$ cat src/rtl/debounce_scheduler_pkg.sv
// Shared types and helpers for the time-multiplexed switch debouncer.
// FSM encodings and the channel-index width helper live here.
package debounce_scheduler_pkg;

  typedef enum logic {
    ST_IDLE = 1'b0,
    ST_SCAN = 1'b1
  } state_t;

  // Width of the channel index; a single channel still needs one bit.
  function automatic int idx_width(input int n);
    return (n > 1) ? $clog2(n) : 1;
  endfunction

endpackage

$ cat src/rtl/debounce_scheduler_sync_2ff.sv
// Two-flop synchronizer for one raw switch input.
// Resets to 0 asynchronously.
module sync_2ff (
  input  logic clk,
  input  logic rst_n,
  input  logic i_d,
  output logic o_q
);

  logic r_meta;
  logic r_sync;

  always_ff @(posedge clk or negedge rst_n) begin
    if (!rst_n) begin
      r_meta <= 1'b0;
      r_sync <= 1'b0;
    end else begin
      r_meta <= i_d;
      r_sync <= r_meta;
    end
  end

  assign o_q = r_sync;

endmodule

$ cat src/rtl/debounce_scheduler.sv
// N-channel debouncer sharing one prescaler; each sample tick starts a scan
// that evaluates one channel per clock and emits 1-cycle rise/fall pulses.
module debounce_scheduler
  import debounce_scheduler_pkg::*;
#(
  parameter int N          = 4,
  parameter int PRESCALE_W = 16,
  parameter int PRESCALE   = 10000,
  parameter int STABLE_CNT = 4,
  parameter int CNT_W      = 3
) (
  input  logic         clk,
  input  logic         rst_n,
  input  logic         enable,
  input  logic [N-1:0] in,
  output logic [N-1:0] out,
  output logic [N-1:0] rise,
  output logic [N-1:0] fall,
  output logic         tick,
  output logic         overrun
);

  localparam int                    IDX_W   = idx_width(N);
  localparam logic [PRESCALE_W-1:0] PRE_MAX = PRESCALE_W'(PRESCALE - 1);
  localparam logic [CNT_W-1:0]      CNT_MAX = CNT_W'(STABLE_CNT - 1);
  localparam logic [IDX_W-1:0]      IDX_MAX = IDX_W'(N - 1);

  logic [N-1:0]          w_s;
  logic [N-1:0]          w_sel;
  logic                  w_tick;
  logic [PRESCALE_W-1:0] r_pre;
  state_t                r_state;
  state_t                w_state_next;
  logic [IDX_W-1:0]      r_idx;
  logic [IDX_W-1:0]      w_idx_next;
  logic                  r_overrun;
  logic [N-1:0]          r_out;
  logic [N-1:0]          r_rise;
  logic [N-1:0]          r_fall;
  logic [CNT_W-1:0]      r_cnt [N];

  generate
    for (genvar gi = 0; gi < N; gi++) begin : g_chan
      sync_2ff u_sync (
        .clk   (clk),
        .rst_n (rst_n),
        .i_d   (in[gi]),
        .o_q   (w_s[gi])
      );
      assign w_sel[gi] = (r_state == ST_SCAN) && (r_idx == IDX_W'(gi));
    end
  endgenerate

  assign w_tick = enable && (r_pre == PRE_MAX);

  always_ff @(posedge clk or negedge rst_n) begin
    if (!rst_n) begin
      r_pre <= '0;
    end else if (!enable || w_tick) begin
      r_pre <= '0;
    end else begin
      r_pre <= r_pre + 1'b1;
    end
  end

  always_ff @(posedge clk or negedge rst_n) begin
    if (!rst_n) begin
      r_state   <= ST_IDLE;
      r_idx     <= '0;
      r_overrun <= 1'b0;
    end else begin
      r_state <= w_state_next;
      r_idx   <= w_idx_next;
      // A tick during a scan is dropped; only the sticky flag records it.
      if (w_tick && (r_state == ST_SCAN)) begin
        r_overrun <= 1'b1;
      end
    end
  end

  always_comb begin
    w_state_next = r_state;
    w_idx_next   = r_idx;
    case (r_state)
      ST_IDLE: begin
        if (w_tick) begin
          w_state_next = ST_SCAN;
          w_idx_next   = '0;
        end
      end
      ST_SCAN: begin
        if (r_idx == IDX_MAX) begin
          w_state_next = ST_IDLE;
          w_idx_next   = '0;
        end else begin
          w_idx_next = r_idx + 1'b1;
        end
      end
      default: begin
        w_state_next = ST_IDLE;
        w_idx_next   = '0;
      end
    endcase
  end

  // Only the channel selected by the scan index can change in a given cycle.
  always_ff @(posedge clk or negedge rst_n) begin
    if (!rst_n) begin
      r_out  <= '0;
      r_rise <= '0;
      r_fall <= '0;
      for (int i = 0; i < N; i++) begin
        r_cnt[i] <= '0;
      end
    end else begin
      r_rise <= '0;
      r_fall <= '0;
      for (int i = 0; i < N; i++) begin
        if (w_sel[i]) begin
          if (w_s[i] == r_out[i]) begin
            r_cnt[i] <= '0;
          end else if (r_cnt[i] == CNT_MAX) begin
            r_out[i]  <= w_s[i];
            r_cnt[i]  <= '0;
            r_rise[i] <= w_s[i];
            r_fall[i] <= ~w_s[i];
          end else begin
            r_cnt[i] <= r_cnt[i] + 1'b1;
          end
        end
      end
    end
  end

  assign out     = r_out;
  assign rise    = r_rise;
  assign fall    = r_fall;
  assign tick    = w_tick;
  assign overrun = r_overrun;

endmodule

$ cat config.mk
export PLATFORM = ihp-sg13g2
export DESIGN_NAME = debounce_scheduler
export DESIGN_NICKNAME = d
export VERILOG_FILES = /design/src/rtl/debounce_scheduler_pkg.sv /design/src/rtl/debounce_scheduler_sync_2ff.sv /design/src/rtl/debounce_scheduler.sv
export SDC_FILE = /design/constraint.sdc
export NUM_CORES = 1
export LEC_CHECK = 0
export ABC_AREA = 0
export BUFFER_PORTS_ARGS = -buffer_cell sg13g2_buf_1
export CAP_MARGIN = 20
export CORE_MARGIN = 25
export CORE_UTILIZATION = 60
export CTS_BUF_LIST = sg13g2_buf_16
export DETAILED_ROUTE_END_ITERATION = 12
export PLACE_DENSITY = 0.87
export SYNTH_ARGS = -nofsm -noshare
export SYNTH_HDL_FRONTEND = slang
export SYNTH_SLANG_ARGS = --single-unit
$ cat constraint.sdc
create_clock -name clk -period 2.15 [get_ports clk]
set_clock_uncertainty 0.2 [all_clocks]
set_input_delay 0.215 -clock clk [delete_from_list [all_inputs] [get_ports clk]]
set_output_delay 0.215 -clock clk [all_outputs]
set_load 0.02 [all_outputs]
=== Word-level counts from Yosys, hierarchy flattened ===
Index checks and enable logic that the tools add are counted.

* Register bits: 52
* Latch bits: 0
* RAM bits: 0
* Memory bits (read-only): 0
* Input port bits: 7
* Output and inout bits: 14
* Logic and storage cells: 102
* Memories: 0

* Add/subtract/negate cells: 6
* $mul: 0
* Divide/modulo/power cells: 0
* $lt $le $gt $ge: 0
* Equal/unequal tests: 13
* Shift operators: 0
* Mux-type cells: 39
* Bitwise logic cells: 9
* Reductions and logical operators: 13

{| class="wikitable"
|+ Operator list
! cell !! number
|-
| $mux W1 || 26
|-
| $mux W3 || 8
|-
| $add A16 B1 Y16 const B || 1
|-
| $eq A16 B14 Y1 const B || 1
|-
| $mux W16 || 1
|-
| $add A3 B1 Y3 const B || 4
|-
| $eq A3 B2 Y1 const B || 4
|-
| $reduce_and A3 Y1 || 4
|-
| $not A1 Y1 || 9
|-
| $logic_and A1 B1 Y1 || 6
|-
| $eq A1 B1 Y1 || 4
|-
| $eq A2 B2 Y1 const B || 2
|-
| $mux W2 || 2
|-
| $pmux W2 S2 || 1
|-
| $add A2 B1 Y2 const B || 1
|-
| $eq A2 B1 Y1 const B || 1
|-
| $logic_not A2 Y1 || 1
|-
| $ne A2 B2 Y1 const B || 1
|-
| $pmux W1 S2 || 1
|-
| $logic_not A1 Y1 || 1
|-
| $logic_or A1 B1 Y1 || 1
|}

=== Depth between registers and ports, before layout ===
Gate-level depths: netlist of run 1.

* Depth after elaboration: 4
* Gate-level depth with buffers: 5
* Depth with buffers taken out: 4

=== Modules after synthesis ===
A second synthesis of run 1 with hierarchy kept.

* Cells, all modules: 204
* Area total of the unflattened synthesis: 4066.1 um^2

{| class="wikitable"
|+ By module, submodules not included
! module !! times used !! cells each !! area an instance (um^2) !! sequential area each (um^2)
|-
| debounce_scheduler || 1 || 196 || 3674.2 || 2155.5
|-
| sync_2ff || 4 || 2 || 98.0 || 98.0
|}

=== Worst setup path before layout of run 1 ===
OpenSTA, ideal clock, no wires.

* Kind: reg-to-reg
* From: reg r_pre[0]
* To: reg r_overrun, in the netlist overrun
* Library setup time: 0.117 ns
* Data arrival time: 0.863 ns
* Required time: 1.833 ns
* Slack: 0.970 ns
* Cell stages (with the launch flop): 5
* Buffers on the path: 0
* Period minus slack after synthesis: 1.180 ns
* Cells stage by stage: dfrbpq_1 and4_1 and4_1 and3_2 a21o_1

* Longest elaborated chain between the ends: 3

{| class="wikitable"
|+ RTL lines
! what !! RTL line !! source
|-
| from (decl) || debounce_scheduler.sv:31 || <nowiki>logic [PRESCALE_W-1:0] r_pre;</nowiki>
|-
| from (signal assigned) || debounce_scheduler.sv:62 || <nowiki>r_pre <= r_pre + 1'b1;</nowiki>
|-
| $eq A16 B14 Y1 || debounce_scheduler.sv:54 || <nowiki>assign w_tick = enable && (r_pre == PRE_MAX);</nowiki>
|-
| $logic_and A1 B1 Y1 || debounce_scheduler.sv:54 ||
|-
| net tick || debounce_scheduler.sv:19 || <nowiki>output logic tick,</nowiki>
|-
| $logic_and A1 B1 Y1 || debounce_scheduler.sv:75 || <nowiki>if (w_tick && (r_state == ST_SCAN)) begin</nowiki>
|-
| to (signal assigned) || debounce_scheduler.sv:70 || <nowiki>r_overrun <= 1'b0;</nowiki>
|-
| to (signal assigned) || debounce_scheduler.sv:76 || <nowiki>r_overrun <= 1'b1;</nowiki>
|-
| to (decl) || debounce_scheduler.sv:36 || <nowiki>logic r_overrun;</nowiki>
|}

The timed path passes the listed nets, and every way through them passes these cells.
A chain may end at the register's enable or synchronous reset.

=== Final worst setup path of run 1 ===
* From: reg r_pre[0]
* To: out tick

* Longest elaborated chain between the ends: 2

{| class="wikitable"
|+ RTL lines
! what !! RTL line
|-
| $eq A16 B14 Y1 || debounce_scheduler.sv:54
|-
| $logic_and A1 B1 Y1 || debounce_scheduler.sv:54
|-
| to (decl) || debounce_scheduler.sv:19
|}

No other way between the ends.

==> results.ini, run 1 <==
[floorplan]
initial_utilization = 0.627
n_tap_cell = 0
row_count = 21
fp.coreArea_um2 = 6480
die_h_um = 132
die-width_um = 132
floorplan.io_pins = 21
dieArea_um2 = 17500

[timing]
timing.final.hold_violations = 0
slew_headroom = 0.912
setup_viol = 0
slew_at_the_pin_with_the_worst_max_slew_slack_ps = 222
final.period_utilization = 0.715
finalMaxSlewViolations = 0
drv_fanout = 0
setup_tns_after_final_layout_ps = 0
fin_crit_ps = 1540
grt_setup_unrepaired = false
fmaxAchievable_ghz = 0.651

[placement]
placed_cell_count = 232
io_buffers = 20
cell_area_reported_after_detailed_placement_um2 = 4250
detailed_place_hpwl_um = 3940
place.gp.congestion = 0.486

[finish]
area_growth_syn_to_layout_pct = 18.4
drive_above_1_share = 0.0593
final_cells = 253
insertedDiodeCount = 0
nNetsFinal = 258
stdcell_area_um2 = 4810

[critical_path]
reg2reg_setup_slack_ps = 770
crit_path_end = tick
critPathArrivalTime_ps = 1120
cp.required_ps = 1740
path_max_fanout = 6
timing.reg2reg.worst_path_depth = 5
setup.worst_path.start_class = flop
reg2reg_from = r_pre[0]
worst_r2r_endpoint = r_pre[13]
worstSetupEndpointType = primary output
setup.worst_path.start = r_pre[0]
critical_path_class = flop to primary output

[global_routing]
grt_start_max_net_pins = 9
grt_util_all_layers = 0.0483
via_count_of_the_first_global_routing_pass = 1509
grt_first_pass_wirelength_um = 9370
grt_overflow = 0
antenna_violations_before_repair = 0

[yosys]
ys_seq_elements = 52
cell_area_after_synthesis_um2 = 4060
synthCells = 204
synth.yosys.seq_area_share = 0.627
yosys.cell_types.count = 27
synthTopCellsByArea = dfrbpq_1 (63%), o21ai_1 (3.6%), xor2_1 (3.6%), nor2_1 (3.4%), nand2_1 (3.0%)
post_synth_top_area_share = 0.627
ys_warn_count = 1
syn-mean-instance-area_um2 = 19.9
synth_top_area_cell = dfrbpq_1
synthesis.nets = 211

[detailed_routing]
routed_wl_um = 5780
detail_route.iter0.violations = 58
route.vias.total = 1553
avgViaCountPerCell = 6.14
wl_per_cell_um = 22.8
number_of_routed_nets_with_antenna_violations = 0
drc = 0
drt_pass1_iterations = 4

[clock_tree]
cts_bufs_inserted = 9
htree_num_levels = 3
insertion_delay_ps = 160
clk_transition_reported_paths_ps = 20
cts_tree = done
cts_max_path_buffers = 2
cts.root.buffer_cell = buf_16
clock_sinks = 52

[flow_run]
max_cap_viol_count = 0

[worst_hold_path]
hold_path_class = flop to flop

[pwr]
post-layout-total-power_uw = 2250
leakage_uw = 0.144
p_per_area_nw_per_um2 = 467
max_rail_drop_vdd_mv = 1.87

[run_status]
status = complete, no violations

[worst max-delay path, cell delays in order, from the launching register on]
cell,delay [ps]
dfrbpq_1,230
and4_1,220
and4_1,200
and3_2,180
buf_1,130
[worst min path at each step]
| stage | slack (ps) | from | cells after the start | end |
|---|---|---|---|---|
| after global placement | -20 | g_chan[0].u_sync.r_meta | 0 | g_chan[0].u_sync.o_q |
| after detailed placement | -10 | g_chan[3].u_sync.r_meta | 0 | g_chan[3].u_sync.o_q |
| after CTS | 70 | r_cnt[2] | 1 | r_cnt[2] |
| after global routing | 90 | rst_n | 1 | g_chan[3].u_sync.r_meta |
| final | 80 | r_cnt[2] | 1 | r_cnt[2] |
| after floorplan | -20 | g_chan[0].u_sync.r_meta | 0 | g_chan[0].u_sync.o_q |
[state kept, by name (all words and copies together), names as in the netlist]
name and flops:
g_chan.u_sync.r_meta 4, g_chan.u_sync.o_q 4, rise 4, r_state 1, r_cnt 12, r_idx 2
overrun 1, r_pre 16, fall 4, out 4
[synthesized netlist by cell type]
cell type and number:
a21o_1 2, and3_2 2, xor2_1 10, nand3_1 5
and3_1 3, nor3_2 1, nor4_1 1, and2_1 3
o21ai_1 16, nor3_1 10, mux2_1 2, xnor2_1 8
nor2b_1 10, buf_8 1, nand2b_1 7, a21oi_1 7
and4_2 2, or3_1 3, nor4_2 1, or2_1 1
nand2_1 17, and4_1 4, nand3b_1 2, dfrbpq_1 52
nand4_1 4, inv_1 11, nor2_1 19
[routing by layer]
| metal | share of wire | vias up | track usage | routed length, µm |
|---|---|---|---|---|
| Metal5 | 0 | - | 0 | 0 |
| Metal4 | 0.052 | 0 | 0.00367 | 299 |
| Metal3 | 0.39 | 35 | 0.0626 | 2230 |
| Metal2 | 0.56 | 686 | 0.136 | 3240 |
| Metal1 | - | 832 | - | - |
[final cells by class]
| cell class | instances | area, µm² |
|---|---|---|
| multi-input cells | 140 | 1430 |
| repair buffers | 37 | 341 |
| inverters | 11 | 59.9 |
| clock buffers | 9 | 408 |
| fillers | 235 | 1670 |
| flip-flops and latches | 52 | 2550 |
| clock inverters | 4 | 21.8 |
[cells by family (layout without fill, tap and decap cells)]
kind of cell / after synthesis / in the layout / share of synthesized area
simple gates: 95 / 95 / 0.221
flops: 52 / 52 / 0.627
compound gates: 25 / 25 / 0.0576
xor+xnor: 18 / 18 / 0.0643
buf+inv: 12 / 61 / 0.0206
mux: 2 / 2 / 0.00894
[stage by stage]
| stage | setup slack, ps | utilization | hold WS, ps |
|---|---|---|---|
| floorplan | 970 | - | -16.4 |
| detailed placement | 798 | 0.656 | -13.4 |
| global placement | 836 | 0.656 | -15.6 |
| finish | 614 | 0.742 | 75.5 |
| CTS | 615 | 0.742 | 74.7 |
| global route | 560 | 0.742 | 90.5 |
[where the power goes]
group	internal [µW]	switching, µW	total [µW]
registers	1320	6.25	1320
logic	17.6	22.1	39.7
clock network	613	269	883
total	1950	298	2250
[timing repair]
item	in CTS	in global routing
gates resized for setup	0	0
hold buffers	8	0
setup endpoints to repair	0	0
setup buffers	0	0
endpoints found under the hold margin	8	0
[cell usage in the layout (no fill, tap or decap)]
cell type and n:
inv_1 15, a21oi_1 7, and4_1 4, buf_16 9
nor2b_1 10, nor3_1 10, dlygate4sd3_1 8, nor4_1 1
nand2_1 17, o21ai_1 16, nand4_1 4, nor4_2 1
nand3b_1 2, or2_1 1, mux2_1 2, or3_1 3
nor2_1 19, and4_2 2, nand2b_1 7, nand3_1 5
xnor2_1 8, and3_2 2, dfrbpq_1 52, buf_1 29
and2_1 3, and3_1 3, xor2_1 10, nor3_2 1
a21o_1 2
Power figures use the tool's default switching activity.
==> run 2, diff against run 1 <==
--- a/config.mk
+++ b/config.mk
@@ -9,10 +9,10 @@
 export BUFFER_PORTS_ARGS = -buffer_cell sg13g2_buf_1
 export CAP_MARGIN = 20
 export CORE_MARGIN = 25
-export CORE_UTILIZATION = 60
+export CORE_UTILIZATION = 57
 export CTS_BUF_LIST = sg13g2_buf_16
 export DETAILED_ROUTE_END_ITERATION = 12
-export PLACE_DENSITY = 0.87
+export PLACE_DENSITY = 0.83
 export SYNTH_ARGS = -nofsm -noshare
 export SYNTH_HDL_FRONTEND = slang
 export SYNTH_SLANG_ARGS = --single-unit
==> constraint.sdc (replaced) <==
create_clock -name clk -period 1.57 [get_ports clk]
set_clock_uncertainty 0.2 [all_clocks]
set_input_delay 0.157 -clock clk [delete_from_list [all_inputs] [get_ports clk]]
set_output_delay 0.157 -clock clk [all_outputs]
set_load 0.02 [all_outputs]
==> results.ini, run 2 (same netlist as run 1, synthesis figures left out) <==
[floorplan]
die-width_um = 134  ; +1.6%
floorplan.io_pins = 21  ; unchanged
n_tap_cell = 0  ; unchanged
row_count = 21  ; unchanged
die_h_um = 134  ; +1.6%
initial_utilization = 0.612  ; -0.0144
fp.coreArea_um2 = 6630  ; +2.4%
dieArea_um2 = 18100  ; +3.3%

[detailed_routing]
wl_per_cell_um = 22.0  ; -3.9%
number_of_routed_nets_with_antenna_violations = 0  ; unchanged
drt_pass1_iterations = 4  ; unchanged
detail_route.iter0.violations = 100  ; +72%
drc = 0  ; unchanged
routed_wl_um = 5600  ; -3.1%
route.vias.total = 1485  ; -4.4%
avgViaCountPerCell = 5.82  ; -5.1%

[finish]
combined_area_of_the_multi_input_logic_cells_um2 = 1430  ; unchanged
layout.cells.most_common = dfrbpq_1
largestRegisters = r_pre x16, r_cnt x12
filler_instances = 278  ; +18%
drive_above_1_share = 0.0745  ; +0.0152
number_of_flip_flops_in_the_largest_register = 16  ; unchanged
final_core_util = 0.729  ; -0.0138
nNetsFinal = 260  ; +0.78%
insertedDiodeCount = 0  ; unchanged
mostFrequentLayoutCells = dfrbpq_1 (52), buf_1 (27), nor2_1 (19)
stdcell_area_um2 = 4830  ; +0.45%
final-seq-area_um2 = 2550  ; unchanged
area_growth_syn_to_layout_pct = 18.9
registers.top_by_ff_count = r_pre

[critical_path]
timing.critical_path.slowest_cell_delay_ps = 220  ; about the same
setup.worst_path.start_class = flop
cp_common_cell = and4_1
cp_num_buf_inv = 1  ; unchanged
worstSetupEndpointType = primary output
path_max_fanout = 6  ; unchanged
critical_path_class = flop to primary output
cp_cell_sequence = and4_1, and4_1, and3_2, buf_1
critPathArrivalTime_ps = 1080  ; -40 ps
crit_family = simple AND/OR/NAND/NOR gates
critical_path.slowest_cell = dfrbpq_1
cp.required_ps = 1210  ; -530 ps

[pwr]
power.sequential.fraction = 0.590  ; about the same
post-layout-total-power_uw = 3070  ; +37%
power.switching_fraction = 0.131  ; -0.00153
leakage_uw = 0.145  ; +0.62%
p_switching_uw = 403  ; +35%
p_per_area_nw_per_um2 = 636  ; +36%
clockPowerShare = 0.392  ; about the same
combinationalPowerShare = 0.018  ; about the same
cell_internal_pwr_uw = 2670  ; +37%
max_rail_drop_vdd_mv = 5.31  ; +180%

[global_routing]
grt_util_all_layers = 0.0461  ; -0.00218
grt_start_max_net_pins = 9  ; unchanged
grt_first_pass_wirelength_um = 9170  ; -2.2%
antenna_violations_before_repair = 0  ; unchanged
grt_overflow = 0  ; unchanged
via_count_of_the_first_global_routing_pass = 1527  ; +1.2%

[timing]
grt_setup_unrepaired = false
drv_fanout = 0  ; unchanged
fin_crit_ps = 1440
setup_viol = 0  ; unchanged
finalMaxSlewViolations = 0  ; unchanged
setup_tns_after_final_layout_ps = 0  ; unchanged
fmaxAchievable_ghz = 0.695
setup_ws_post_layout_ps = 132  ; -482 ps
final.period_utilization = 0.916
timing.final.hold_violations = 0  ; unchanged
slew_headroom = 0.914  ; +0.00226
slew_at_the_pin_with_the_worst_max_slew_slack_ps = 216  ; -5.66 ps

[clock_tree]
clock_sinks = 52  ; unchanged
htree_num_levels = 3  ; unchanged
post-cts-setup-buffers = 0  ; unchanged
cts_bufs_inserted = 9  ; unchanged
clk_transition_reported_paths_ps = 20  ; about the same
cts_max_path_buffers = 2  ; unchanged
cts_tree = done
cts.root.buffer_cell = buf_16
insertion_delay_ps = 160  ; about the same

[run_status]
status = complete, no violations

[placement]
detailed_place_hpwl_um = 4160  ; +5.6%
place.gp.congestion = 0.490  ; +0.66%
io_buffers = 20  ; unchanged
cell_area_reported_after_detailed_placement_um2 = 4270  ; +0.51%
dp_slack_ps = 217  ; -581 ps

[flow_run]
max_cap_viol_count = 0  ; unchanged

[worst_hold_path]
hold_path_class = input port to flop

## run 2: changes by cell type in the layout (fill, tap and decap cells not counted)
cell	delta
buf_2	+4
buf_1	-2
## run 2: worst paths after layout
| path | from | end | slack, ps | depth (start not counted) |
|---|---|---|---|---|
| worst max-delay path | r_pre[0] | tick | 130 | 4 |
| worst min-delay path | enable | r_state | 40 | 3 |
| worst max register to register | r_pre[0] | r_pre[10] | 220 | 5 |
| worst min register to register | r_cnt[2] | r_cnt[2] | 70 | 1 |
| max in group asynchronous | rst_n | r_pre[8] | 740 | 3 |
| min in group asynchronous | rst_n | g_chan[3].u_sync.r_meta | 70 | 1 |
## run 2: metal layers
metal   part of all wire  vias up  GRT usage  wire length, µm
Metal5                 0        -          0                0
Metal3              0.39       12     0.0646             2170
Metal4             0.013        0          0               70
Metal2              0.60      640      0.127             3360
Metal1                 -      833          -                -
## run 2: final cells by class
| cell class | count | area share |
|---|---|---|
| Multi-Input combinational cell | 140 | 0.296 |
| Clock buffer | 9 | 0.0845 |
| Timing Repair Buffer | 39 | 0.0751 |
| Clock inverter | 4 | 0.00451 |
| Sequential cell | 52 | 0.527 |
| Inverter | 11 | 0.0124 |
## run 2: stage by stage
stage / hold slack (ps) / instances
floorplan: -16.4 / 204
global placement: -16.0 / 234
detailed placement: -15.8 / 234
CTS: 46.4 / 255
global route: 66.3 / 255
finish: 42.0 / 255
## run 2: tightest hold or removal path: stages
cell,delay [ps]
buf_1,90
nand3_1,50
a21oi_1,60
## run 2: timing repair
item,in CTS,in global routing
resized for setup,0,0
hold endpoints to repair,8,0
hold buffers,8,0
## run 2: power groups by stage
stage | Combinational [µW] | Sequential, µW | Clock [µW]
floorplan | 17.6 | 1830 | 0
global placement | 43.8 | 1830 | 0
detailed placement | 44.9 | 1830 | 0
CTS | 57.0 | 1810 | 1230
global route | 62.7 | 1810 | 1280
finish | 55.9 | 1810 | 1200
==> run 3, diff against run 2 <==
--- a/config.mk
+++ b/config.mk
@@ -8,11 +8,13 @@
 export ABC_AREA = 0
 export BUFFER_PORTS_ARGS = -buffer_cell sg13g2_buf_1
 export CAP_MARGIN = 20
+export CELL_PAD_IN_SITES_DETAIL_PLACEMENT = 1
+export CELL_PAD_IN_SITES_GLOBAL_PLACEMENT = 1
 export CORE_MARGIN = 25
-export CORE_UTILIZATION = 57
+export CORE_UTILIZATION = 48
 export CTS_BUF_LIST = sg13g2_buf_16
 export DETAILED_ROUTE_END_ITERATION = 12
-export PLACE_DENSITY = 0.83
+export PLACE_DENSITY = 0.84
 export SYNTH_ARGS = -nofsm -noshare
 export SYNTH_HDL_FRONTEND = slang
 export SYNTH_SLANG_ARGS = --single-unit
==> results.ini, run 3 (same netlist as run 1, synthesis figures left out) <==
[finish]
mostFrequentLayoutCells = dfrbpq_1 (52), buf_1 (24), nor2_1 (19)
registers.top_by_ff_count = r_pre
final-seq-area_um2 = 2550  ; unchanged
final_core_util = 0.605  ; -0.123
insertedDiodeCount = 0  ; unchanged
drive_above_1_share = 0.0794  ; +0.00486
layout.cells.most_common = dfrbpq_1
nNetsFinal = 257  ; -1.2%
combined_area_of_the_multi_input_logic_cells_um2 = 1430  ; unchanged
largestRegisters = r_pre x16, r_cnt x12
filler_instances = 483  ; +74%
number_of_flip_flops_in_the_largest_register = 16  ; unchanged
final_cells = 252  ; -1.2%
area_growth_syn_to_layout_pct = 18.2

[timing]
setup_ws_post_layout_ps = 92.7  ; -39.3 ps
timing.final.hold_violations = 1  ; +1
drv_fanout = 0  ; unchanged
setup_tns_after_final_layout_ps = 0  ; unchanged
fmaxAchievable_ghz = 0.677  ; -2.7%
final.period_utilization = 0.941  ; +0.0251
final.hold.worst_slack_ps = -0.962  ; -43.0 ps
setup_viol = 0  ; unchanged
slew_headroom = 0.903  ; -0.0104
slew_at_the_pin_with_the_worst_max_slew_slack_ps = 242  ; +26.1 ps
finalMaxSlewViolations = 0  ; unchanged
grt_setup_unrepaired = false
fin_crit_ps = 1480  ; +39.3 ps

[pwr]
power.sequential.fraction = 0.588  ; -0.002
power.switching_fraction = 0.134  ; +0.00320
cell_internal_pwr_uw = 2670  ; about the same
p_per_area_nw_per_um2 = 642  ; +0.91%
clockPowerShare = 0.394  ; +0.002
combinationalPowerShare = 0.018  ; about the same
max_rail_drop_vdd_mv = 5.70  ; +7.4%
leakage_uw = 0.199  ; +37%
p_switching_uw = 414  ; +2.8%

[detailed_routing]
drc = 0  ; unchanged
avgViaCountPerCell = 6.09  ; +4.5%
drt_pass1_iterations = 4  ; unchanged
detail_route.iter0.violations = 111  ; +11%
number_of_routed_nets_with_antenna_violations = 0  ; unchanged
route.vias.total = 1534  ; +3.3%
wl_per_cell_um = 24.8  ; +13%
routed_wl_um = 6250  ; +12%

[floorplan]
die-width_um = 142  ; +5.6%
row_count = 23  ; +9.5%
n_tap_cell = 0  ; unchanged
dieArea_um2 = 20200  ; +12%
die_h_um = 142  ; +5.6%
initial_utilization = 0.512  ; -0.100
floorplan.io_pins = 21  ; unchanged
fp.coreArea_um2 = 7930  ; +20%

[global_routing]
grt_start_max_net_pins = 9  ; unchanged
grt_overflow = 0  ; unchanged
antenna_violations_before_repair = 0  ; unchanged
grt_first_pass_wirelength_um = 10400  ; +13%
via_count_of_the_first_global_routing_pass = 1615  ; +5.8%
grt_util_all_layers = 0.0465  ; +0.000396

[critical_path]
critical_path.slowest_cell = dfrbpq_1
setup.worst_path.start_class = flop
timing.reg2reg.worst_path_depth = 5  ; unchanged
critPathArrivalTime_ps = 1120  ; +40 ps
cp_common_cell = and4_1
worst_r2r_endpoint = r_pre[14]
cp_num_buf_inv = 1  ; unchanged
critical_path_class = flop to primary output
reg2reg_from = r_pre[0]
worstSetupEndpointType = primary output
cp_cell_sequence = and4_1, and4_1, and3_2, buf_1
crit_family = simple AND/OR/NAND/NOR gates
path_max_fanout = 6  ; unchanged
cp.required_ps = 1210  ; about the same
reg2reg_setup_slack_ps = 160  ; -60 ps
timing.critical_path.slowest_cell_delay_ps = 230  ; about the same

[worst_hold_path]
hp-start = g_chan[1].u_sync.r_meta
hold_path_class = flop to flop
hold_depth = 0  ; -3
hold_path_endpoint = g_chan[1].u_sync.o_q

[placement]
dp_slack_ps = 196  ; -21.4 ps
placed_cell_count = 232  ; -0.85%
place.gp.congestion = 0.490  ; +0.12%
detailed_place_hpwl_um = 4640  ; +11%
io_buffers = 20  ; unchanged

[clock_tree]
clk_transition_reported_paths_ps = 20  ; about the same
cts.root.buffer_cell = buf_16
insertion_delay_ps = 160  ; about the same
htree_num_levels = 3  ; unchanged
cts_tree = done
cts_bufs_inserted = 9  ; unchanged
clock_sinks = 52  ; unchanged
post-cts-setup-buffers = 0  ; unchanged
cts_max_path_buffers = 2  ; unchanged

[run_status]
violated_checks = hold timing
status = complete, but fails checks

[flow_run]
max_cap_viol_count = 0  ; unchanged

==> run 3: metal layers <==
metal	vias to the layer above	global-route usage	wire, µm
Metal5	-	0	0
Metal2	695	0.135	3890
Metal4	0	0	23
Metal3	10	0.0599	2340
Metal1	829	-	-
==> run 3: power groups by stage <==
stage          registers (µW)  logic (µW)  clock network [µW]
6_report                 1810        54.4                1220
5_1_grt                  1810        60.7                1290
4_1_cts                  1810        55.2                1240
3_5_place_dp             1830        44.2                   0
3_3_place_gp             1830        43.3                   0
2_1_floorplan            1830        17.6                   0
==> run 3: metrics by stage <==
| stage | instance area, µm² | power [µW] | hold slack [ps] |
|---|---|---|---|
| 2_1_floorplan | 4060 | 1840 | -16.4 |
| 3_3_place_gp | 4260 | 1870 | -16.1 |
| 3_5_place_dp | 4260 | 1870 | -14.5 |
| 4_1_cts | 4800 | 3110 | 1.39 |
| 5_1_grt | 4800 | 3170 | 3.64 |
| 6_report | 4800 | 3080 | -0.962 |
==> run 3: worst max path at each step <==
stage | from | endpoint | slack, ps | cells past startpoint
after global placement | r_pre[0] | r_pre[9] | 260 | 5
after CTS | r_pre[0] | tick | 90 | 4
after global routing | r_pre[0] | tick | 20 | 4
after detailed placement | r_pre[0] | r_pre[9] | 200 | 5
after floorplan | r_pre[0] | overrun | 390 | 4
final | r_pre[0] | tick | 90 | 4
==> run 3: final cells by class <==
type	count	share of cell area
clock buffer	9	0.0850
clock inverter	4	0.00454
inverter	11	0.0125
multi-input combinational	140	0.298
sequential	52	0.531
timing repair buffer	36	0.0695
==> run 3: repair_timing <==
action / in CTS / in global routing
resized for setup: 0 / 0
hold buffers: 7 / 0
endpoints found under the hold margin: 7 / 0
==> run 3: worst register-to-register path: cells and delay by family (launching register included) <==
kind                   cells  stage delay (ps)
buffers and inverters      1              190
flip-flops                 1              230
AND/OR/NAND/NOR            3              520
AO/OA/AOI/OAI              1              160
